[src/rtl/fx_arb.sv]
// Two-requester round-robin arbiter onto the fx register bus.
// Serialises one transaction at a time: IDLE -> ISSUE -> (WAIT) -> ACK.
module fx_arb #(
  parameter int RD_LAT = 1
) (
  input  logic        clk_sys,
  input  logic        rst,
  input  logic        m0_req,
  input  logic        m1_req,
  input  logic        m0_wr,
  input  logic        m1_wr,
  input  logic [15:0] m0_addr,
  input  logic [15:0] m1_addr,
  input  logic [7:0]  m0_wdata,
  input  logic [7:0]  m1_wdata,
  output logic        m0_ack,
  output logic        m1_ack,
  output logic [7:0]  m0_rdata,
  output logic [7:0]  m1_rdata,
  output logic        fx_wr,
  output logic        fx_rd,
  output logic [15:0] fx_waddr,
  output logic [15:0] fx_raddr,
  output logic [7:0]  fx_data,
  input  logic [7:0]  fx_q,
  output logic        busy,
  output logic        gnt_id
);

  typedef enum logic [1:0] {
    IDLE  = 2'd0,
    ISSUE = 2'd1,
    WAIT  = 2'd2,
    ACK   = 2'd3
  } state_t;

  localparam logic [2:0] LAT_INIT = 3'(RD_LAT);

  state_t      state;
  state_t      state_nxt;
  logic        last_gnt;
  logic        cur_wr;
  logic [2:0]  wait_cnt;
  logic        grant;
  logic        capture;
  logic        win_id;
  logic        win_wr;
  logic [15:0] win_addr;
  logic [7:0]  win_wdata;

  // Round-robin pick: on a tie the requester not served last wins.
  always_comb begin
    win_id    = (m0_req && m1_req) ? ~last_gnt : m1_req;
    win_wr    = win_id ? m1_wr    : m0_wr;
    win_addr  = win_id ? m1_addr  : m0_addr;
    win_wdata = win_id ? m1_wdata : m0_wdata;
  end

  always_ff @(posedge clk_sys) begin
    if (rst) begin
      state <= IDLE;
    end else begin
      state <= state_nxt;
    end
  end

  always_comb begin
    state_nxt = state;
    grant     = 1'b0;
    capture   = 1'b0;
    busy      = (state != IDLE);
    m0_ack    = (state == ACK) && !gnt_id;
    m1_ack    = (state == ACK) &&  gnt_id;
    case (state)
      IDLE: begin
        if (m0_req || m1_req) begin
          grant     = 1'b1;
          state_nxt = ISSUE;
        end
      end
      ISSUE: state_nxt = cur_wr ? ACK : WAIT;
      WAIT: begin
        if (wait_cnt == 3'd1) begin
          capture   = 1'b1;
          state_nxt = ACK;
        end
      end
      ACK:     state_nxt = IDLE;
      default: state_nxt = IDLE;
    endcase
  end

  // Strobes are registered on the grant edge so they are high exactly for
  // the ISSUE cycle; address/data registers keep their value afterwards.
  always_ff @(posedge clk_sys) begin
    if (rst) begin
      fx_wr    <= 1'b0;
      fx_rd    <= 1'b0;
      fx_waddr <= 16'h0000;
      fx_raddr <= 16'h0000;
      fx_data  <= 8'h00;
      m0_rdata <= 8'h00;
      m1_rdata <= 8'h00;
      gnt_id   <= 1'b0;
      last_gnt <= 1'b1;
      cur_wr   <= 1'b0;
      wait_cnt <= 3'd0;
    end else begin
      fx_wr <= 1'b0;
      fx_rd <= 1'b0;
      if (grant) begin
        gnt_id <= win_id;
        cur_wr <= win_wr;
        if (win_wr) begin
          fx_wr    <= 1'b1;
          fx_waddr <= win_addr;
          fx_data  <= win_wdata;
        end else begin
          fx_rd    <= 1'b1;
          fx_raddr <= win_addr;
        end
      end
      if (state == ISSUE) begin
        wait_cnt <= LAT_INIT;
      end else if (state == WAIT) begin
        wait_cnt <= wait_cnt - 3'd1;
      end
      if (capture) begin
        if (gnt_id) begin
          m1_rdata <= fx_q;
        end else begin
          m0_rdata <= fx_q;
        end
      end
      if (state == ACK) begin
        last_gnt <= gnt_id;
      end
    end
  end

endmodule

[config.mk]
export PLATFORM = asap7
export DESIGN_NAME = fx_arb
export DESIGN_NICKNAME = d
export VERILOG_FILES = /design/src/rtl/fx_arb.sv
export SDC_FILE = /design/constraint.sdc
export NUM_CORES = 1
export LEC_CHECK = 0
export BUFFER_PORTS_ARGS = -buffer_cell BUFx2_ASAP7_75t_R
export CORE_MARGIN = 2
export CORE_UTILIZATION = 35
export CORNER = BC
export CTS_CLUSTER_DIAMETER = 30
export DETAILED_ROUTE_END_ITERATION = 10
export GPL_ROUTABILITY_DRIVEN = 0
export PLACE_DENSITY = 0.65
export SYNTH_ARGS = -nofsm -noshare
export SYNTH_HDL_FRONTEND = slang
export SYNTH_SLANG_ARGS = --single-unit
[constraint.sdc]
# times in ps, capacitances in fF
create_clock -name clk_sys -period 190 [get_ports clk_sys]
set_input_delay 28.5 -clock clk_sys [delete_from_list [all_inputs] [get_ports clk_sys]]
set_output_delay 28.5 -clock clk_sys [all_outputs]
set_load 5 [all_outputs]
==> results of run 1 <==
==> layout make-up <==
class / instances / area [um^2] / area share (%)
Clock buffer: 14 / 1.575 / 2.675
Clock inverter: 1 / 0.07290 / 0.1239
Inverter: 69 / 3.106 / 5.276
Multi-Input combinational cell: 201 / 20.86 / 35.45
Sequential cell: 66 / 19.25 / 32.70
Tap cell: 82 / 2.391 / 4.062
Timing Repair Buffer: 147 / 11.61 / 19.72
==> power breakdown <==
| group | switching (uW) | internal, uW | total, uW |
|---|---|---|---|
| Sequential | 47.8 | 661 | 709 |
| Clock | 181 | 195 | 377 |
| Combinational | 384 | 326 | 710 |
| Total | 613 | 1180 | 1800 |
==> routing by layer <==
metal / part of all wire, % / wire [um]
M2: 37 / 433
M3: 45 / 521
M4: 10 / 121
M5: 7.1 / 82
M6: 0 / 0
M7: 0 / 0
==> worst paths after layout <==
| check | start | end | slack [ps] | cells past startpoint |
|---|---|---|---|---|
| max | state[1] | m0_ack | 6 | 4 |
| min | fx_q[5] | m0_rdata[5] | 3 | 2 |
| max reg2reg | state[1] | fx_raddr[4] | 8 | 7 |
| min reg2reg | fx_data[3] | fx_data[3] | 41 | 1 |
==> logic make-up after synthesis <==
group / after synthesis
buffers and inverters: 95
flip-flops: 66
AND/OR/NAND/NOR: 78
AO/OA/AOI/OAI: 122
XOR/XNOR: 1
==> registers in the layout (all words and copies together) (netlist names) <==
| register | cells |
|---|---|
| fx_wr | 1 |
| wait_cnt | 3 |
| fx_waddr | 16 |
| fx_rd | 1 |
| state | 2 |
| fx_data | 8 |
| m1_rdata | 8 |
| cur_wr | 1 |
| fx_raddr | 16 |
| gnt_id | 1 |
| m0_rdata | 8 |
| last_gnt | 1 |
==> what timing repair did <==
item | CTS | global route
gates resized for setup | 3 | 8
endpoints found under the setup margin | 2 | 3
setup buffers | 2 | 3
hold buffers | 0 | 0
==> synth_stat cells, types with 2 or more instances <==
library cell / count
AND2x2: 18
NAND2x1: 36
BUFx6f: 3
OR3x1: 4
INVx1: 66
AOI211x1: 9
BUFx3: 5
INVx2: 2
AND3x1: 8
OA21x2: 2
AND4x1: 8
AO21x1: 53
DFFHQNx1: 66
OA211x2: 53
OAI21x1: 2
BUFx2: 17
==> through the flow <==
step	std cells	hold WS [ps]	cell area (um^2)	setup WS, ps
5_1_grt	580	0.6115	58.86	0.2468
2_1_floorplan	362	23.76	45.24	12.37
3_3_place_gp	560	40.46	56.38	13.43
4_1_cts	577	1.608	58.29	0.2804
6_report	580	3.273	58.86	5.656
3_5_place_dp	560	40.21	56.38	9.672
==> impl_metrics.ini, run 1 <==
[run_status]
status = finished, final reports clean

[clock_tree]
cts_tree = built
clock-sinks = 66
clockRootBuffer = BUFx4
cts_made_buffers = 9
insertion_delay_ps = 45
cts_buffer_depth = 2
path_clk_slew_ps = 16
htree_levels = 3

[synth]
synth_top_cell_area_share_pct = 42.54
synthSimpleGateAreaFrac_pct = 15.92
netlist_area_um2 = 45.24
synth.avg_cell_area_um2 = 0.1250
synth_xor_area_share_pct = 0.3545
synth.yosys.seq_area_share_pct = 42.54
async_flop_share_pct = 0
synth_comb_area_leader = compound AO/OA/AOI/OAI gates
yosys.area.top_type = DFFHQNx1
synth-adder-area-share_pct = 0
synth-seq-cells = 66
synth_area_leaders = DFFHQNx1, OA211x2, AO21x1
yosys_warnings = 1
post_synth_num_cell_types = 26
syn_inst = 362
synth_flop_cell = DFFHQNx1
synth-compound-area-share_pct = 29.46
synth_fp_nets = 424

[routing]
drtIter0Drc = 77
avgViaCountPerCell = 6.240
avgRoutedWirePerCell_um = 1.997
firstDrtPassIters = 4
drcViolationCount = 0
wirelength_um = 1158
antenna_left = 0
route.vias.total = 3619

[sta]
rsz0062_at_grt = no
period_needed_ps = 184.3
max-slew-margin-rel_pct = 74.52
skew_ps = 2.378
finalSetupTns_ps = 0
final-setup-viol-count = 0
max_freq_ghz = 5.425
slew_viol_final = 0
period_share_pct = 97.02
finalHoldViolCount = 0
max_slew.worst_pin.slew_ps = 81.53

[critical_path]
crit_slowest_cell = DFFHQNx1
critPathRequiredTime_ps = 162
cp_cell_sequence = INVx2, BUFx3, AND3x4, BUFx4f
critPathBufInv = 3
cp-end-kind = output pin
slowest_delay_ps = 45
cp_max_fo = 6
cp.arrival_ps = 156
crit_family = flip-flops
cp-start-kind = flip-flop
critical_path_class = flip-flop to output pin

[floorplanning]
start_util_pct = 36.21
die_w_um = 15.37
io_pins = 124
rows = 41
chipHeight_um = 15.37
dieArea_um2 = 236.2
core-area_um2 = 124.9

[final_layout]
layout_common_cells = BUFx2, DFFHQNx1, INVx1
utilization_pct = 47.11
diodes = 0
drive_above_1_share_pct = 49.40
fillCellCount = 641
syn2layout_area_growth_pct = 30.10
layout.nets = 556
final_common_cell = BUFx2

[pwr]
p_per_area_mw_per_mm2 = 30510
leakagePower_uw = 0.03740
ir_drop_uv = 10170
total_power_uw = 1796

[global_route]
top_usage_layer = M2
grt_overflow_total = 0
use_m3_pct = 11.12
m2_usage_pct = 12.01
use_m4_pct = 2.727
grt_pass1_wl_um = 1756
grt_pass1_vias = 3482
grt_start_max_net_pins = 55
grt_usage_pct = 5.908

[flow_run]
maxCapViolCount = 0

[placed_design]
port-buffer-count = 123
hpwlAfterDp_um = 908.7

[hold_path]
hold_path_class = input pin to flip-flop
(Power assumes the default switching activity.)
==> inputs of run 2 (changes only) <==
--- a/config.mk
+++ b/config.mk
@@ -5,8 +5,8 @@
 export SDC_FILE = /design/constraint.sdc
 export NUM_CORES = 1
 export LEC_CHECK = 0
-export BUFFER_PORTS_ARGS = -buffer_cell BUFx2_ASAP7_75t_R
-export CORE_MARGIN = 2
+export BUFFER_PORTS_ARGS = -buffer_cell BUFx4_ASAP7_75t_R
+export CORE_MARGIN = 1.2
 export CORE_UTILIZATION = 35
 export CORNER = BC
 export CTS_CLUSTER_DIAMETER = 30
@@ -16,3 +16,4 @@
 export SYNTH_ARGS = -nofsm -noshare
 export SYNTH_HDL_FRONTEND = slang
 export SYNTH_SLANG_ARGS = --single-unit
+export TNS_END_PERCENT = 10
==> run 2 against run 1 <==
Net effect: total power up 5.7%; clock power up 9.8%; non-clock buffer count up 3; largest power group unchanged; count of clock-buffer cells in the layout decreased by 3; cell area is 7.0% higher.
==> impl_metrics.ini, run 2 (synthesis gave the netlist of run 1 again) <==
[final_layout]
top_regs = fx_raddr x16, fx_waddr x16
fillCellCount = 635
diodes = 0
final_common_cell = BUFx4
layout.nets = 559
final_cells = 584
syn2layout_area_growth_pct = 39.19
drive_above_1_share_pct = 49.60
layout_common_cells = BUFx4, DFFHQNx1, INVx1

[sta]
hold-worst-slack_ps = 7.133
max-slew-margin-rel_pct = 82.44
max_slew.worst_pin.slew_ps = 56.20
final-setup-viol-count = 0
skew_ps = 2.736
slew_viol_final = 0
finalHoldViolCount = 0
rsz0062_at_grt = yes
period_needed_ps = 186.3
max_freq_ghz = 5.369
period_share_pct = 98.03

[clock_tree]
cts_made_buffers = 9
insertion_delay_ps = 47
cts_buffer_depth = 2
path_clk_slew_ps = 17
clockRootBuffer = BUFx4
cts_tree = built
clock-sinks = 66
htree_levels = 3

[critical_path]
cp-end-kind = output pin
critPathRequiredTime_ps = 162
cp_cell_sequence = BUFx3, OR3x1, INVx1, BUFx6f
crit_slowest_cell = DFFHQNx1
cp.arrival_ps = 158
cp-start-kind = flip-flop
cp_max_fo = 6
slowest_delay_ps = 45
critical_path_class = flip-flop to output pin

[hold_path]
hold_path_class = input pin to flip-flop

[pwr]
leakagePower_uw = 0.04198
p_per_area_mw_per_mm2 = 30130
ir_drop_uv = 12320

[floorplanning]
io_pins = 124
chipHeight_um = 13.77
dieArea_um2 = 189.6
die_w_um = 13.77
start_util_pct = 36.21
rows = 41
core-area_um2 = 124.9

[placed_design]
hpwlAfterDp_um = 822.6
port-buffer-count = 123
dpl.cell_count = 561

[global_route]
grt_usage_pct = 6.954
grt_overflow_total = 0
grt_pass1_wl_um = 1710
grt_pass1_vias = 3492
grt_start_max_net_pins = 55

[routing]
avgRoutedWirePerCell_um = 1.856
drtIter0Drc = 75
wl_m4_um = 96
avgViaCountPerCell = 6.336
wl_m2_um = 426
firstDrtPassIters = 4
wirelength_um = 1084
dr_wl_m3_um = 494
antenna_left = 0
route.vias.total = 3700
drcViolationCount = 0

[run_status]
status = finished, final reports clean

[flow_run]
maxCapViolCount = 0
## run 2: stage by stage
step / utilization (%) / total power [uW] / TNS, ps / instance area [um^2] / worst slack (ps)
2_1_floorplan: - / 1247 / 0 / 45.24 / 12.37
3_3_place_gp: 48.21 / 1476 / 0 / 60.23 / 12.37
3_5_place_dp: 48.21 / 1479 / 0 / 60.23 / 10.18
4_1_cts: 50.19 / 1900 / 0 / 62.71 / 0.4021
5_1_grt: 50.40 / 1954 / -2.384 / 62.97 / -2.114
6_report: 50.40 / 1897 / 0 / 62.97 / 3.742
## run 2: timing repair
item	CTS	global route
hold buffers	1	0
pin swaps	0	1
setup endpoints to repair	2	6
hold endpoints to repair	5	0
resized for setup	5	4
setup buffers	5	1
## run 2: power by group
group | switching (uW) | internal, uW
combinational | 384 | 392
sequential | 47.7 | 660
clock | 208 | 206
## run 2: critical path, delay by kind of cell (launching register included)
kind          cells  cell delay, ps
buf+inv           3              44
flops             1              45
simple gates      1              21
## run 2: final cells by class
cell class | instances | area, um^2 | area share [%]
inverters | 69 | 3.091 | 4.909
repair buffers | 150 | 15.59 | 24.75
clock inverters | 5 | 0.4228 | 0.6715
multi-input cells | 201 | 20.81 | 33.04
clock buffers | 11 | 1.429 | 2.269
flip-flops and latches | 66 | 19.25 | 30.56
well taps | 82 | 2.391 | 3.797
## run 2: final timing paths
check                   from          end  slack [ps]  depth (start not counted)
hold reg to reg   fx_data[1]   fx_data[1]          41                          1
setup reg to reg    state[1]  fx_waddr[8]           7                          6
setup / recovery    state[1]       m1_ack           4                          4
hold / removal       fx_q[7]  m1_rdata[7]           7                          2
## run 2: routing by layer
metal	part of all wire (%)	vias up	global-route usage, %
M7	0	-	0
M6	0	0	0
M5	6.1	0	3.233
M4	8.9	77	3.173
M3	46	230	12.72
M2	39	1912	15.23
M1	-	1481	-
==> inputs of run 3 (changes only) <==
--- a/config.mk
+++ b/config.mk
@@ -5,6 +5,7 @@
 export SDC_FILE = /design/constraint.sdc
 export NUM_CORES = 1
 export LEC_CHECK = 0
+export ABC_AREA = 1
 export BUFFER_PORTS_ARGS = -buffer_cell BUFx4_ASAP7_75t_R
 export CORE_MARGIN = 1.2
 export CORE_UTILIZATION = 35
@@ -12,7 +13,7 @@
 export CTS_CLUSTER_DIAMETER = 30
 export DETAILED_ROUTE_END_ITERATION = 10
 export GPL_ROUTABILITY_DRIVEN = 0
-export PLACE_DENSITY = 0.65
+export PLACE_DENSITY = 0.64
 export SYNTH_ARGS = -nofsm -noshare
 export SYNTH_HDL_FRONTEND = slang
 export SYNTH_SLANG_ARGS = --single-unit
==> run 3 against run 2 <==
Net effect: combinational power fell by 18%; clock power fell by 21%; sequential power fell by 8.2%; routed wire length fell by 1.3%; core utilization fell by 2.6 points; final cell count rose by 14%; via count rose by 0.78%; maximum frequency rose by 2.8%; sequential share of layout area fell by 2.4 points; clock skew fell by 0.21 ps; area after synthesis rose by 14%; largest cell class unchanged.
==> impl_metrics.ini, run 3 <==
[global_route]
grt_start_max_net_pins = 25
grt_usage_pct = 6.550
grt_pass1_wl_um = 1760
grt_overflow_total = 0
grt_pass1_vias = 3795

[synth]
async_flop_share_pct = 0
synth_flop_cell = DFFHQNx1
synth_fp_nets = 506
netlist_area_um2 = 51.54
synth-seq-cells = 66
synth.yosys.seq_area_share_pct = 37.34
yosys_warnings = 1
syn_inst = 444
synth.avg_cell_area_um2 = 0.1161
synth_area_leaders = DFFHQNx1, OAI21x1, NOR2x1
yosys.area.top_type = DFFHQNx1
post_synth_num_cell_types = 22
synth_top_cells_by_count = INVx1, NOR2x1, OAI21x1
synth_top_cell_area_share_pct = 37.34

[critical_path]
cp-end-kind = flip-flop
critical_path_class = flip-flop to flip-flop
cp.arrival_ps = 219
crit_family = buffers and inverters
cp_num_cells = 9
crit_slowest_cell = DFFHQNx2
cp-start-kind = flip-flop
critPathBufInv = 4
critPathRequiredTime_ps = 228
r2r_cells = 9
slowest_delay_ps = 47
cp_max_fo = 18
cp_cell_sequence = BUFx3, NAND2x2, INVx2, NAND2x2, INVx2, OAI21x1, BUFx6f, AND2x2, NOR2x1

[floorplanning]
io_pins = 124
start_util_pct = 36.03
die_w_um = 14.53
core-area_um2 = 143.1
chipHeight_um = 14.53
rows = 44
dieArea_um2 = 211.2

[final_layout]
final_common_cell = BUFx4
layout_common_cells = BUFx4, NOR2x1, INVx1
syn2layout_area_growth_pct = 32.59
top_regs = fx_raddr x16, fx_waddr x16
diodes = 0
drive_above_1_share_pct = 35.75
fillCellCount = 800
layout.nets = 639

[sta]
slew_viol_final = 0
period_share_pct = 95.40
finalHoldViolCount = 0
hold-worst-slack_ps = 2.811
max_slew.worst_pin.slew_ps = 51.94
skew_ps = 2.531
max_freq_ghz = 5.517
period_needed_ps = 181.3
rsz0062_at_grt = no
worst_slack_ps = 8.747
max-slew-margin-rel_pct = 83.77
finalSetupTns_ps = 0
final-setup-viol-count = 0

[placed_design]
hpwlAfterDp_um = 859.2
post-place-ws_ps = 6.786
port-buffer-count = 123

[clock_tree]
cts_made_buffers = 9
htree_levels = 3
insertion_delay_ps = 46
cts_tree = built
clock-sinks = 66
clockRootBuffer = BUFx4
path_clk_slew_ps = 15
cts_buffer_depth = 2

[routing]
route.vias.total = 3729
avgRoutedWirePerCell_um = 1.604
drcViolationCount = 0
antenna_left = 0
wirelength_um = 1070
firstDrtPassIters = 5
drtIter0Drc = 58
avgViaCountPerCell = 5.591

[pwr]
ir_drop_uv = 4419
p_per_area_mw_per_mm2 = 23610
leakagePower_uw = 0.04219
total_power_uw = 1614

[run_status]
status = finished, final reports clean

[hold_path]
hold_path_class = input pin to flip-flop
min_path_cells = 3

[flow_run]
maxCapViolCount = 0
==> run 3: stage by stage <==
step | utilization [%] | instances | instance area [um^2]
6_report | 47.77 | 667 | 68.34
5_1_grt | 47.77 | 667 | 68.34
4_1_cts | 47.68 | 666 | 68.21
3_5_place_dp | 46.51 | 649 | 66.54
3_3_place_gp | 46.51 | 649 | 66.54
2_1_floorplan | - | 444 | 51.54
==> run 3: metal layers <==
metal	track usage, %	up-vias	wire length, um	share of wire, %
M1	-	1588	-	-
M2	13.71	1868	432	40
M3	11.36	197	444	41
M4	3.853	76	121	11
M5	3.514	0	71	6.6
M6	0	0	0	0
M7	0	-	0	0
==> run 3: kinds of logic (layout without fill, tap and decap cells) <==
family | count (synthesis) | count (layout) | synth area share, %
AND/OR/NAND/NOR | 164 | 164 | 28.46
buffers and inverters | 116 | 251 | 12.25
AO/OA/AOI/OAI | 97 | 97 | 21.64
flip-flops | 66 | 66 | 37.34
XOR/XNOR | 1 | 1 | 0.3112
==> run 3: final cells by class <==
class                      count  area (um^2)  area share, %
clock buffer                  13        1.298          1.899
sequential                    66        19.26          28.18
timing repair buffer         143        14.96          21.89
inverter                      95        4.272          6.251
tap                           88        2.566          3.755
multi-input combinational    262        25.98          38.02
==> run 3: power by group <==
group          internal, uW  switching [uW]
logic                   281             357
registers               621            29.2
clock network           151             173
==> run 3: path summary, 6_finish.rpt <==
kind,startpoint,endpoint,slack (ps)
worst max-delay path,state[0],fx_raddr[2],9
worst min register to register,fx_data[0],fx_data[0],47
worst max register to register,state[0],fx_raddr[2],9
worst min-delay path,fx_q[2],m0_rdata[2],3
==> run 3: tightest hold or removal path, cell delays in order <==
cell	delay, ps
BUFx4	17
OAI21x1	8
NOR2x1	6
==> run 3: repair_timing <==
item / in CTS / in global routing
resized for setup: 2 / 3
hold buffers: 1 / 1
cloned: 0 / 0
hold endpoints to repair: 3 / 1
pin swaps: 0 / 0
setup endpoints to repair: 2 / 7
setup buffers: 4 / 0
